--- config.mk ---
export PLATFORM = asap7
export DESIGN_NAME = rgb_pwm_fader_flat
export DESIGN_NICKNAME = d
export VERILOG_FILES = /design/src/rtl/rgb_pwm_fader_pkg.sv /design/src/rtl/rgb_pwm_fader_if.sv /design/src/rtl/rgb_pwm_channel.sv /design/src/rtl/rgb_pwm_fader.sv /design/src/flat_wrapper.sv
export SDC_FILE = /design/constraint.sdc
export NUM_CORES = 1
export LEC_CHECK = 0
export BUFFER_PORTS_ARGS = -buffer_cell BUFx2_ASAP7_75t_R
export CORE_UTILIZATION = 30
export CORNER = TC
export DETAILED_ROUTE_END_ITERATION = 10
export PLACE_DENSITY_LB_ADDON = 0.1
export RECOVER_POWER = 100
export SLEW_MARGIN = 20
export SYNTH_ARGS = -nofsm -noshare
export SYNTH_HDL_FRONTEND = slang
export SYNTH_SLANG_ARGS = --single-unit
--- constraint.sdc ---
# times in ps, capacitances in fF
create_clock -name clk -period 705 [get_ports clk]
set_input_delay 141 -clock clk [delete_from_list [all_inputs] [get_ports clk]]
set_output_delay 141 -clock clk [all_outputs]
set_load 1 [all_outputs]
--- src/rtl/rgb_pwm_fader_pkg.sv ---
// Shared types and constants for the RGB PWM fader: colour request layout,
// duty word type and fade FSM encoding.
package rgb_pkg;

    localparam int PWM_W = 8;

    typedef logic [PWM_W-1:0] duty_t;

    localparam duty_t DUTY_MAX = '1;

    // Bit order matches the request word {R,G,B}.
    typedef struct packed {
        logic r;
        logic g;
        logic b;
    } color_t;

    typedef enum logic {
        IDLE   = 1'b0,
        FADING = 1'b1
    } fade_state_t;

endpackage

--- src/rtl/rgb_pwm_fader_if.sv ---
// Colour request and status bundle between the colour-state generator
// (master) and the fader (slave).
interface rgb_pwm_fader_if;

    // A request transfers on any posedge where color_valid && color_ready;
    // color_ready is high whenever the fader is out of reset, so there is no
    // back-pressure, and color must be stable while color_valid is high.
    logic            color_valid;
    rgb_pkg::color_t color;
    logic            color_ready;
    logic            busy;
    logic            done;

    modport master (
        output color_valid,
        output color,
        input  color_ready,
        input  busy,
        input  done
    );

    modport slave (
        input  color_valid,
        input  color,
        output color_ready,
        output busy,
        output done
    );

endinterface

--- src/rtl/rgb_pwm_channel.sv ---
// One LED channel: duty register with saturating fade step toward full-on or
// off, plus the registered PWM comparator against the shared counter.
module rgb_pwm_channel #(
    parameter int PWM_BITS  = 8,
    parameter int FADE_STEP = 1
) (
    input  logic                clk,
    input  logic                rst,
    input  logic                tick,
    input  logic                target_on,
    input  logic [PWM_BITS-1:0] pwm_cnt,
    output logic [PWM_BITS-1:0] duty,
    output logic [PWM_BITS-1:0] duty_next,
    output logic                duty_eq_target,
    output logic                pin_raw
);

    localparam logic [PWM_BITS:0]   STEP     = (PWM_BITS + 1)'(FADE_STEP);
    localparam logic [PWM_BITS:0]   MAX_WIDE = {1'b0, {PWM_BITS{1'b1}}};
    localparam logic [PWM_BITS-1:0] ON_LEVEL = '1;

    logic [PWM_BITS:0] duty_wide;
    logic [PWM_BITS:0] up_sum;
    logic [PWM_BITS:0] stepped;

    // One extra bit of headroom so the add cannot wrap before the clamp.
    always_comb begin
        duty_wide = {1'b0, duty};
        up_sum    = duty_wide + STEP;
        stepped   = '0;
        if (target_on) begin
            stepped = (up_sum > MAX_WIDE) ? MAX_WIDE : up_sum;
        end else begin
            stepped = (duty_wide > STEP) ? (duty_wide - STEP) : '0;
        end
        duty_next = tick ? stepped[PWM_BITS-1:0] : duty;
    end

    // Compared against the post-update value so the FSM sees settling on the
    // same cycle as the final tick.
    assign duty_eq_target = (duty_next == (target_on ? ON_LEVEL : '0));

    always_ff @(posedge clk) begin
        if (rst) begin
            duty    <= '0;
            pin_raw <= 1'b0;
        end else begin
            duty    <= duty_next;
            pin_raw <= (duty > pwm_cnt);
        end
    end

endmodule

--- src/rtl/rgb_pwm_fader.sv ---
// RGB PWM fader top: shared PWM and fade-tick counters, fade FSM, request
// handling and pin polarity, around three rgb_pwm_channel instances.
module rgb_pwm_fader
    import rgb_pkg::*;
#(
    parameter int PWM_BITS       = PWM_W,
    parameter int FADE_INTERVAL  = 46875,
    parameter int FADE_STEP      = 1,
    parameter int LED_ACTIVE_LOW = 0
) (
    input  logic                clk,
    input  logic                rst,
    rgb_pwm_fader_if.slave      bus,
    output logic                RGB_R,
    output logic                RGB_G,
    output logic                RGB_B,
    output fade_state_t         fsm_state,
    output logic [PWM_BITS-1:0] duty_r,
    output logic [PWM_BITS-1:0] duty_g,
    output logic [PWM_BITS-1:0] duty_b
);

    localparam int              FC_W      = $clog2(FADE_INTERVAL + 1);
    localparam logic [FC_W-1:0] FC_LAST   = FC_W'(FADE_INTERVAL - 1);
    localparam logic            PIN_INVERT = (LED_ACTIVE_LOW != 0);

    fade_state_t         state, state_next;
    logic [FC_W-1:0]     fade_cnt, fade_cnt_next;
    logic [PWM_BITS-1:0] pwm_cnt;
    color_t              target, target_next;
    logic                done_q, done_next;
    logic                tick, accept, all_eq, new_mismatch;
    logic [PWM_BITS-1:0] dn_r, dn_g, dn_b;
    logic                eq_r, eq_g, eq_b;
    logic                raw_r, raw_g, raw_b;

    rgb_pwm_channel #(.PWM_BITS(PWM_BITS), .FADE_STEP(FADE_STEP)) u_chan_r (
        .clk(clk), .rst(rst), .tick(tick), .target_on(target.r), .pwm_cnt(pwm_cnt),
        .duty(duty_r), .duty_next(dn_r), .duty_eq_target(eq_r), .pin_raw(raw_r)
    );
    rgb_pwm_channel #(.PWM_BITS(PWM_BITS), .FADE_STEP(FADE_STEP)) u_chan_g (
        .clk(clk), .rst(rst), .tick(tick), .target_on(target.g), .pwm_cnt(pwm_cnt),
        .duty(duty_g), .duty_next(dn_g), .duty_eq_target(eq_g), .pin_raw(raw_g)
    );
    rgb_pwm_channel #(.PWM_BITS(PWM_BITS), .FADE_STEP(FADE_STEP)) u_chan_b (
        .clk(clk), .rst(rst), .tick(tick), .target_on(target.b), .pwm_cnt(pwm_cnt),
        .duty(duty_b), .duty_next(dn_b), .duty_eq_target(eq_b), .pin_raw(raw_b)
    );

    assign tick   = (state == FADING) && (fade_cnt == FC_LAST);
    assign accept = bus.color_valid && bus.color_ready;
    assign all_eq = eq_r && eq_g && eq_b;

    // A new request is judged against the duties after this cycle's tick.
    assign new_mismatch = (dn_r != {PWM_BITS{bus.color.r}}) ||
                          (dn_g != {PWM_BITS{bus.color.g}}) ||
                          (dn_b != {PWM_BITS{bus.color.b}});

    always_comb begin
        state_next    = state;
        fade_cnt_next = fade_cnt;
        target_next   = target;
        done_next     = 1'b0;
        case (state)
            IDLE: begin
                fade_cnt_next = '0;
            end
            FADING: begin
                fade_cnt_next = tick ? '0 : fade_cnt + FC_W'(1);
                if (tick && all_eq) begin
                    state_next = IDLE;
                    done_next  = 1'b1;
                end
            end
            default: begin
                state_next    = IDLE;
                fade_cnt_next = '0;
            end
        endcase
        if (accept) begin
            target_next   = bus.color;
            fade_cnt_next = '0;
            state_next    = new_mismatch ? FADING : IDLE;
            done_next     = tick && all_eq && !new_mismatch;
        end
    end

    always_ff @(posedge clk) begin
        if (rst) begin
            state    <= IDLE;
            fade_cnt <= '0;
            target   <= '0;
            done_q   <= 1'b0;
            pwm_cnt  <= '0;
        end else begin
            state    <= state_next;
            fade_cnt <= fade_cnt_next;
            target   <= target_next;
            done_q   <= done_next;
            pwm_cnt  <= pwm_cnt + 1'b1;
        end
    end

    assign bus.color_ready = ~rst;
    assign bus.busy        = (state == FADING);
    assign bus.done        = done_q;
    assign fsm_state       = state;

    assign RGB_R = raw_r ^ PIN_INVERT;
    assign RGB_G = raw_g ^ PIN_INVERT;
    assign RGB_B = raw_b ^ PIN_INVERT;

endmodule

--- src/flat_wrapper.sv ---
// flat-port wrapper written by rule: the top's interface ports become plain ports
module rgb_pwm_fader_flat import rgb_pkg::*;
#(
    parameter int PWM_BITS       = PWM_W,
    parameter int FADE_INTERVAL  = 46875,
    parameter int FADE_STEP      = 1,
    parameter int LED_ACTIVE_LOW = 0
)
  (clk, rst, RGB_R, RGB_G, RGB_B, fsm_state, duty_r, duty_g, duty_b, bus_color_valid, bus_color, bus_color_ready, bus_busy, bus_done);
  rgb_pwm_fader_if bus_i ();
  input  logic clk;
  input  logic rst;
  output logic RGB_R;
  output logic RGB_G;
  output logic RGB_B;
  output fade_state_t fsm_state;
  output logic [PWM_BITS-1:0] duty_r;
  output logic [PWM_BITS-1:0] duty_g;
  output logic [PWM_BITS-1:0] duty_b;
  input wire logic [$bits(bus_i.color_valid)-1:0] bus_color_valid;
  input wire logic [$bits(bus_i.color)-1:0] bus_color;
  output wire logic [$bits(bus_i.color_ready)-1:0] bus_color_ready;
  output wire logic [$bits(bus_i.busy)-1:0] bus_busy;
  output wire logic [$bits(bus_i.done)-1:0] bus_done;
  assign bus_i.color_valid = bus_color_valid;
  assign bus_i.color = bus_color;
  assign bus_color_ready = bus_i.color_ready;
  assign bus_busy = bus_i.busy;
  assign bus_done = bus_i.done;
  rgb_pwm_fader #(.PWM_BITS(PWM_BITS), .FADE_INTERVAL(FADE_INTERVAL), .FADE_STEP(FADE_STEP), .LED_ACTIVE_LOW(LED_ACTIVE_LOW)) u_core (.clk(clk), .rst(rst), .bus(bus_i), .RGB_R(RGB_R), .RGB_G(RGB_G), .RGB_B(RGB_B), .fsm_state(fsm_state), .duty_r(duty_r), .duty_g(duty_g), .duty_b(duty_b));
endmodule
==> impl_metrics.yaml, run 1 <==
run:
  maxCapViolations: 0
routing:
  vias_per_cell: 7.745
  vias: 5228
  wire_per_inst_um: 2.513
  ant_nets: 0
  drt-initial-drc-count: 153
  drt-pass1-iter-count: 3
  drt_wl_total_um: 1696
  drcViolationCount: 0
worst_hold_path:
  min_from: "u_core.fade_cnt[9]$_SDFF_PP0_"
  min_path_type: "register to register"
critical_path:
  cp.arrival_ps: 582
  required_ps: 755
  critPathCaptureType: "register"
  crit_path_start: "u_core.fade_cnt[12]$_SDFF_PP0_"
  r2r_start: "u_core.fade_cnt[12]$_SDFF_PP0_"
  cp-start-kind: "register"
  worstSetupPathType: "register to register"
  critPathMaxFanout: 16
cts:
  postCtsSetupRepairBufs: 0
  path_clk_slew_ps: 33
  root_buffer: "BUFx4"
  clk-insertion-delay-late_ps: 63
  clock-sinks: 56
  cts_max_path_buffers: 2
  ctsHoldBuffers: 0
  numCtsBuffers: 5
  cts-resized-gates: 0
  cts_tree: "done"
  htreeDepth: 2
synth:
  netlist_instances: 573
  yosysWarnings: 1
  synthMostInstantiatedCell: "DFFHQNx1"
  ys_seq_elements: 56
  syn-cell-area_um2: 68.29
  synth_area_leaders: "DFFHQNx1, XNOR2x2, AND3x1"
  ys.flop_type: "DFFHQNx1"
  netlist_top_cells_count: "DFFHQNx1, BUFx2, INVx1"
  synth_fp_nets: 579
  ys_seq_area_frac: 0.2391
  ys_async_sr_fraction: 0
  syn_area_per_cell_um2: 0.1192
  ys_types: 41
  yosys.area.top_type: "DFFHQNx1"
  synth_top_area_share: 0.2391
sta:
  fmax_ghz: 1.879
  finalClockSkew_ps: 5.223
  finalHoldViolCount: 0
  fin_hold_ws_ps: 68.56
  tightest_slew_ps: 154.0
  tns_ps: 0
  max-slew-margin-rel: 0.5186
  period_minus_slack_ps: 532.2
  period_share: 0.7549
  rsz0062_at_grt: "false"
  setup_viol: 0
  drv_slew: 0
die:
  coreArea_um2: 222.9
  dieArea_um2: 292.0
  num_io_pins: 37
  initial_core_util: 0.3063
  fp.dieH_um: 17.09
  die_x_um: 17.09
  num_rows: 55
grt:
  overflow: 0
  grt_util_all_layers: 0.06976
  grt_pass1_wl_um: 2524
  grt_max_degree: 29
  first_global_vias: 4565
finish:
  fin_nets: 570
  syn_to_final_growth_pct: 4.547
  drive_above_1_share: 0.3221
  stdcell_count: 675
  fin_area_um2: 71.40
  diodes: 0
placed_design:
  gp_congestion: 0.5599
  dpl_cell_area_um2: 70.14
  io_buffers: 36
  dpl.cell_count: 667
  dp_hpwl_um: 1273
outcome:
  outcome: "completed"
pwr:
  leakage_nw: 71.96
  peakVddDrop_mv: 0.9977
  total_power_mw: 0.1832
  powerDensity_nw_per_um2: 2565
-- routing by layer --
layer | GRT usage | vias to the layer above | routed length [um]
M1 | - | 2022 | -
M2 | 0.1650 | 2913 | 712
M3 | 0.1418 | 251 | 844
M4 | 0.01364 | 42 | 89
M5 | 0.01724 | 0 | 50
M6 | 0 | 0 | 0
M7 | 0 | - | 0
-- cell families (layout without fill, tap and decap cells) --
| logic type | after synthesis | count (layout) | synth area share |
|---|---|---|---|
| compound gates | 116 | 116 | 0.2105 |
| flops | 56 | 56 | 0.2391 |
| simple gates | 252 | 252 | 0.3518 |
| fa+ha+maj | 16 | 16 | 0.03074 |
| xor+xnor | 33 | 33 | 0.07750 |
| buf+inv | 100 | 92 | 0.09031 |
-- cells in the final DEF, fill, tap and decap left out, types with 25 or more instances in the layout --
cell type / count
AND2x2: 37
AND3x1: 43
AND4x1: 26
BUFx2: 38
DFFHQNx1: 56
INVx1: 46
NAND2x1: 32
NOR2x1: 25
OR3x1: 33
XNOR2x2: 26
-- worst paths after layout --
| kind | to | slack, ps | cells past startpoint |
|---|---|---|---|
| setup / recovery | u_core.bus.done$_SDFF_PP0_ | 173 | 10 |
| hold / removal | u_core.fade_cnt[9]$_SDFF_PP0_ | 69 | 2 |
| setup reg to reg | u_core.bus.done$_SDFF_PP0_ | 173 | 10 |
| hold reg to reg | u_core.fade_cnt[9]$_SDFF_PP0_ | 69 | 2 |
-- critical path, stage by stage (launching register included) --
cell	delay, ps
DFFHQNx1	71
OR4x1	50
NOR3x1	34
AND3x1	86
BUFx2	64
AND4x1	47
AO21x1	26
AND4x1	33
OA21x2	23
AND5x1	46
AND3x2	30
-- power by group --
| part | leakage, nW | internal, mW | switching (mW) |
|---|---|---|---|
| clock | 1.76 | 0.0341 | 0.0337 |
| combinational | 57.9 | 0.00897 | 0.00795 |
| sequential | 12.3 | 0.0950 | 0.00339 |
| total | 72.0 | 0.138 | 0.0451 |
-- registers in the layout, indices dropped and copies added, names as in the netlist --
signal                   cells
u_core.target                3
u_core.u_chan_g.pin_raw      1
u_core.fade_cnt             16
u_core.bus.busy              1
u_core.u_chan_r.pin_raw      1
u_core.u_chan_g.duty         8
u_core.u_chan_b.pin_raw      1
u_core.u_chan_b.duty         8
u_core.bus.done              1
u_core.u_chan_r.duty         8
u_core.pwm_cnt               8
-- cell type report --
cell class | instances | area, um^2
Clock buffer | 7 | 1.152
Clock inverter | 1 | 0.3208
Fill cell | 1039 | 151.5
Inverter | 46 | 2.012
Multi-Input combinational cell | 417 | 45.61
Sequential cell | 56 | 16.33
Tap cell | 110 | 3.208
Timing Repair Buffer | 38 | 2.770
-- per-stage QoR --
| step | setup WS, ps | util |
|---|---|---|
| CTS | 192.1 | 0.3213 |
| finish | 172.8 | 0.3203 |
| global placement | 202.1 | 0.3147 |
| floorplan | 271.1 | - |
| detailed placement | 195.0 | 0.3147 |
| global route | 153.7 | 0.3203 |
No activity file was read; power rests on OpenSTA's default activity.
==> run 2, diff against run 1 <==
--- a/config.mk
+++ b/config.mk
@@ -5,6 +5,7 @@
 export SDC_FILE = /design/constraint.sdc
 export NUM_CORES = 1
 export LEC_CHECK = 0
+export ABC_AREA = 1
 export BUFFER_PORTS_ARGS = -buffer_cell BUFx2_ASAP7_75t_R
 export CORE_UTILIZATION = 30
 export CORNER = TC
==> constraint.sdc (replaced) <==
# times in ps, capacitances in fF
create_clock -name clk -period 503 [get_ports clk]
set_input_delay 100.6 -clock clk [delete_from_list [all_inputs] [get_ports clk]]
set_output_delay 100.6 -clock clk [all_outputs]
set_load 1 [all_outputs]
==> run 2 against run 1 <==
Net effect: clock-buffer cell count decreased by 1; sequential cell count stayed put; first-iteration DRC count fell by 46%; critical path type unchanged; critical endpoint is now u_core.bus.busy$_SDFF_PP0_.
==> impl_metrics.yaml, run 2 <==
sta:
  drv_slew: 0
  rsz0062_at_grt: "false"
  fmax_ghz: 2.221
  period_share: 0.8951
  finalHoldViolCount: 0
  period_minus_slack_ps: 450.3
  tightest_slew_ps: 183.8
  setup_viol: 0
  fin_hold_ws_ps: 65.44
  tns_ps: 0
  max-slew-margin-rel: 0.4255
  finalClockSkew_ps: 6.353
routing:
  drt-initial-drc-count: 83
  wl_m2_um: 870
  wl_m3_um: 930
  dr_wl_m4_um: 92
  drt-pass1-iter-count: 4
  vias: 5851
  wire_per_inst_um: 2.180
  vias_per_cell: 6.626
  drt_wl_total_um: 1925
  ant_nets: 0
  drcViolationCount: 0
synth:
  ys_async_sr_fraction: 0
  ys_seq_elements: 56
  ys.flop_type: "DFFHQNx1"
  yosysWarnings: 1
  synth_fp_nets: 753
  synth_area_leaders: "DFFHQNx1, NOR2x1, NAND2x1"
  ys_seq_area_frac: 0.1952
  ys_types: 37
  syn_area_per_cell_um2: 0.1120
  synthMostInstantiatedCell: "NOR2x1"
  netlist_top_cells_count: "NOR2x1, INVx1, NAND2x1"
  yosys.area.top_type: "DFFHQNx1"
  synth_top_area_share: 0.1952
  syn-cell-area_um2: 83.66
  netlist_instances: 747
critical_path:
  critPathCaptureType: "register"
  r2r_end: "u_core.bus.busy$_SDFF_PP0_"
  worstSetupPathType: "register to register"
  rr_worst_depth: 13
  required_ps: 554
  cp-endpoint: "u_core.bus.busy$_SDFF_PP0_"
  critPathMaxFanout: 8
  crit_path_start: "u_core.u_chan_r.duty[5]$_SDFF_PP0_"
  cp.arrival_ps: 501
  r2r_slack_ps: 53
  cp-start-kind: "register"
  r2r_start: "u_core.u_chan_r.duty[5]$_SDFF_PP0_"
cts:
  postCtsSetupRepairBufs: 0
  cts_tree: "done"
  numCtsBuffers: 5
  cts-resized-gates: 0
  path_clk_slew_ps: 36
  clock-sinks: 56
  root_buffer: "BUFx4"
  htreeDepth: 2
  clk-insertion-delay-late_ps: 64
  cts_max_path_buffers: 2
  ctsHoldBuffers: 0
die:
  num_io_pins: 37
  coreArea_um2: 273.9
  initial_core_util: 0.3054
  num_rows: 61
  fp.dieH_um: 18.70
  die_x_um: 18.70
  dieArea_um2: 349.7
placed_design:
  io_buffers: 36
  dp_hpwl_um: 1575
  gp_congestion: 0.5808
worst_hold_path:
  min_from: "bus_color[0]"
  min_path_type: "primary input to register"
finish:
  diodes: 0
  syn_to_final_growth_pct: 4.950
  drive_above_1_share: 0.2352
  finish.utilization: 0.3205
  mostFrequentLayoutCell: "NOR2x1"
  fin_nets: 766
  largest_register_ffs: 16
  layout_common_cells: "NOR2x1, INVx1, NAND2x1"
  regMostFlops: "u_core.fade_cnt"
pwr:
  power_frac_seq: 0.553
  peakVddDrop_mv: 0.9743
  switching_share: 0.2811
  pwr-share-comb: 0.127
  pwr-share-clk: 0.320
  powerDensity_nw_per_um2: 2784
  total_power_mw: 0.2445
  leakage_nw: 82.54
  p_int_mw: 0.1757
  switchingPower_mw: 0.06871
grt:
  grt_pass1_wl_um: 2991
  grt_max_degree: 29
  grt_util_all_layers: 0.06825
  first_global_vias: 5550
  overflow: 0
run:
  maxCapViolations: 0
outcome:
  outcome: "completed"
[run 2: cell types whose count changed in the layout (fill, tap and decap cells not counted), sizes merged, moves of 24 or more]
| cell | delta |
|---|---|
| AND4 | -24 |
| NOR2 | +99 |
| OAI21 | +39 |
| AOI21 | +35 |
| NAND2 | +80 |
| INV | +68 |
| XOR2 | +31 |
[run 2: per-layer routing]
layer | track usage | vias up | share of wire
M1 | - | 2368 | -
M2 | 0.1685 | 3249 | 0.45
M3 | 0.1380 | 207 | 0.48
M4 | 0.01242 | 27 | 0.048
M5 | 0.01174 | 0 | 0.016
M6 | 0 | 0 | 0
M7 | 0 | - | 0
[run 2: area by class of cell]
| cell class | count | area, um^2 |
|---|---|---|
| fillers | 1361 | 186.1 |
| multi-input cells | 541 | 58.63 |
| flip-flops and latches | 56 | 16.33 |
| inverters | 112 | 5.088 |
| well taps | 122 | 3.558 |
| repair buffers | 44 | 3.266 |
| clock buffers | 6 | 0.7144 |
| clock inverters | 2 | 0.2187 |
[run 2: cells by family after synthesis]
family | after synthesis | share of synthesized area
xor+xnor | 44 | 0.08522
fa+ha+maj | 4 | 0.006274
simple gates | 336 | 0.3996
buf+inv | 150 | 0.1020
compound gates | 157 | 0.2117
flops | 56 | 0.1952
[run 2: stage by stage]
stage	cell area [um^2]	setup WS [ps]	instances
3_3_place_gp	87.20	76.21	875
2_1_floorplan	83.66	131.3	747
3_5_place_dp	87.20	73.95	875
4_1_cts	88.14	71.41	883
5_1_grt	87.80	29.96	883
6_report	87.80	52.74	883
[run 2: worst min path at each step]
stage / to / slack, ps / depth (start not counted)
floorplan: u_core.fade_cnt[3]$_SDFF_PP0_ / 67 / 2
global placement: u_core.fade_cnt[13]$_SDFF_PP0_ / 71 / 2
detailed placement: u_core.fade_cnt[13]$_SDFF_PP0_ / 72 / 2
CTS: u_core.target[0]$_SDFFE_PP0P_ / 63 / 2
global route: u_core.target[0]$_SDFFE_PP0P_ / 62 / 2
finish: u_core.target[0]$_SDFFE_PP0P_ / 65 / 2
[run 2: critical path: stages, from the launching register on]
cell      delay (ps)
DFFHQNx1         100
NOR2x1            40
NAND2x1           36
NOR2x1            37
NAND2x1           32
AOI21x1           18
OAI21x1           37
XOR2x1            32
NOR2x1            16
NAND2x1           16
NOR2x1            19
NAND3x1           20
OAI21x1           17
NAND2x2           15
[run 2: power groups by stage]
stage | sequential, mW | clock (mW) | combinational, mW
after floorplan | 0.140 | 0 | 0.0275
after global placement | 0.141 | 0 | 0.0314
after detailed placement | 0.141 | 0 | 0.0314
after CTS | 0.135 | 0.0812 | 0.0315
after global routing | 0.135 | 0.0846 | 0.0329
final | 0.135 | 0.0781 | 0.0311
==> run 3, diff against run 2 <==
--- a/config.mk
+++ b/config.mk
@@ -9,9 +9,11 @@
 export BUFFER_PORTS_ARGS = -buffer_cell BUFx2_ASAP7_75t_R
 export CORE_UTILIZATION = 30
 export CORNER = TC
+export CTS_BUF_LIST = BUFx8_ASAP7_75t_R
 export DETAILED_ROUTE_END_ITERATION = 10
 export PLACE_DENSITY_LB_ADDON = 0.1
 export RECOVER_POWER = 100
+export SETUP_SLACK_MARGIN = 30.0
 export SLEW_MARGIN = 20
 export SYNTH_ARGS = -nofsm -noshare
 export SYNTH_HDL_FRONTEND = slang
==> run 3 against run 2 <==
Net effect: die area unchanged; via count about the same; clock-buffer cell count decreased by 1; setup slack improved by 1.7 ps; clock power increased by 12%; global-route usage about the same; critical endpoint unchanged; highest routed layer unchanged.
==> impl_metrics.yaml, run 3 (synthesis results as in run 2) <==
outcome:
  outcome: "completed"
grt:
  overflow: 0
  first_global_vias: 5545
  grt_pass1_wl_um: 2990
  grt_util_all_layers: 0.06823
  grt_max_degree: 29
pwr:
  peakVddDrop_mv: 1.361
  powerDensity_nw_per_um2: 2895
  power_frac_seq: 0.534
  total_power_mw: 0.2542
  leakage_nw: 82.59
  switchingPower_mw: 0.06983
  pwr-share-comb: 0.122
  p_int_mw: 0.1842
  switching_share: 0.2748
  pwr-share-clk: 0.344
routing:
  ant_nets: 0
  drt_wl_total_um: 1923
  vias_per_cell: 6.623
  drt-initial-drc-count: 73
  drt-pass1-iter-count: 3
  wire_per_inst_um: 2.178
  vias: 5848
  drcViolationCount: 0
cts:
  clock-sinks: 56
  cts-resized-gates: 0
  htreeDepth: 2
  numCtsBuffers: 5
  postCtsSetupRepairBufs: 0
  clk-insertion-delay-late_ps: 54
  cts_max_path_buffers: 2
  ctsHoldBuffers: 0
  root_buffer: "BUFx8"
  cts_tree: "done"
  path_clk_slew_ps: 24
finish:
  layout_common_cells: "NOR2x1, INVx1, NAND2x1"
  largest_register_ffs: 16
  regMostFlops: "u_core.fade_cnt"
  syn_to_final_growth_pct: 4.950
  mostFrequentLayoutCell: "NOR2x1"
  diodes: 0
  drive_above_1_share: 0.2326
  fin_area_um2: 87.80
  finish.utilization: 0.3205
  fin_nets: 766
  fillCellCount: 1364
placed_design:
  io_buffers: 36
  dpl_cell_area_um2: 87.20
  dp_hpwl_um: 1575
  gp_congestion: 0.5808
critical_path:
  cp_slowest_cell: "DFFHQNx1"
  worstSetupPathType: "register to register"
  cp-start-kind: "register"
  critPathMaxFanout: 10
  required_ps: 545
  worst-path-buf-inv: 3
  critPathTopFamily: "simple AND/OR/NAND/NOR gates"
  crit_path_max_incr_delay_ps: 69
  cp.arrival_ps: 491
  path_cells: "INVx1 > AND3x1 > NAND2x2 > INVx4 > NAND2x1 > NAND2x1 > OAI21x1 > XOR2x2 > NOR2x1 > NAND3x1 > NOR2x1 > INVx2 > OAI21x1 > NAND2x2"
  critPathCaptureType: "register"
sta:
  rsz0062_at_grt: "false"
  fmax_ghz: 2.229
  tightest_slew_ps: 177.9
  period_minus_slack_ps: 448.5
  period_share: 0.8917
  finalHoldViolCount: 0
  setup_viol: 0
  tns_ps: 0
  finalClockSkew_ps: 4.866
  max-slew-margin-rel: 0.4442
  drv_slew: 0
die:
  dieArea_um2: 349.7
  num_io_pins: 37
  initial_core_util: 0.3054
  fp.dieH_um: 18.70
  num_rows: 61
  coreArea_um2: 273.9
  die_x_um: 18.70
run:
  maxCapViolations: 0
worst_hold_path:
  min_path_type: "register to register"
## run 3: per-stage QoR
stage,worst slack (ps),cells,hold WS (ps)
2_1_floorplan,131.3,747,67.25
3_3_place_gp,76.21,875,70.77
3_5_place_dp,73.95,875,71.63
4_1_cts,75.72,883,72.52
5_1_grt,35.20,883,74.23
6_report,54.46,883,71.73
## run 3: per-layer routing
| layer | track usage | wire [um] |
|---|---|---|
| M2 | 0.1677 | 864 |
| M3 | 0.1386 | 932 |
| M4 | 0.01242 | 95 |
| M5 | 0.01174 | 31 |
| M6 | 0 | 0 |
| M7 | 0 | 0 |
## run 3: area by class of cell
class / instances / area [um^2] / share of cell area
Clock buffer: 5 / 0.8748 / 0.009963
Multi-Input combinational cell: 541 / 58.39 / 0.6651
Clock inverter: 3 / 0.2770 / 0.003155
Tap cell: 122 / 3.558 / 0.04052
Inverter: 112 / 5.103 / 0.05812
Timing Repair Buffer: 44 / 3.266 / 0.03720
Sequential cell: 56 / 16.33 / 0.1860
## run 3: final timing paths
check / end / cells past startpoint / slack, ps / start
worst min register to register: u_core.fade_cnt[13]$_SDFF_PP0_ / 2 / 72 / u_core.fade_cnt[13]$_SDFF_PP0_
worst min-delay path: u_core.fade_cnt[13]$_SDFF_PP0_ / 2 / 72 / u_core.fade_cnt[13]$_SDFF_PP0_
worst max register to register: u_core.bus.busy$_SDFF_PP0_ / 14 / 54 / u_core.bus.busy$_SDFF_PP0_
worst max-delay path: u_core.bus.busy$_SDFF_PP0_ / 14 / 54 / u_core.bus.busy$_SDFF_PP0_
## run 3: worst register-to-register path, stage delays in order, from the launching register on
cell and delay (ps):
DFFHQNx1 69, INVx1 34, AND3x1 41, NAND2x2 23, INVx4 19, NAND2x1 55, NAND2x1 39, OAI21x1 32
XOR2x2 43, NOR2x1 12, NAND3x1 15, NOR2x1 19, INVx2 11, OAI21x1 13, NAND2x2 15
## run 3: power groups by stage
stage	Clock, mW	Sequential, mW	Combinational [mW]
2_1_floorplan	0	0.140	0.0275
3_3_place_gp	0	0.141	0.0314
3_5_place_dp	0	0.141	0.0314
4_1_cts	0.0906	0.136	0.0315
5_1_grt	0.0942	0.136	0.0328
6_report	0.0875	0.136	0.0310
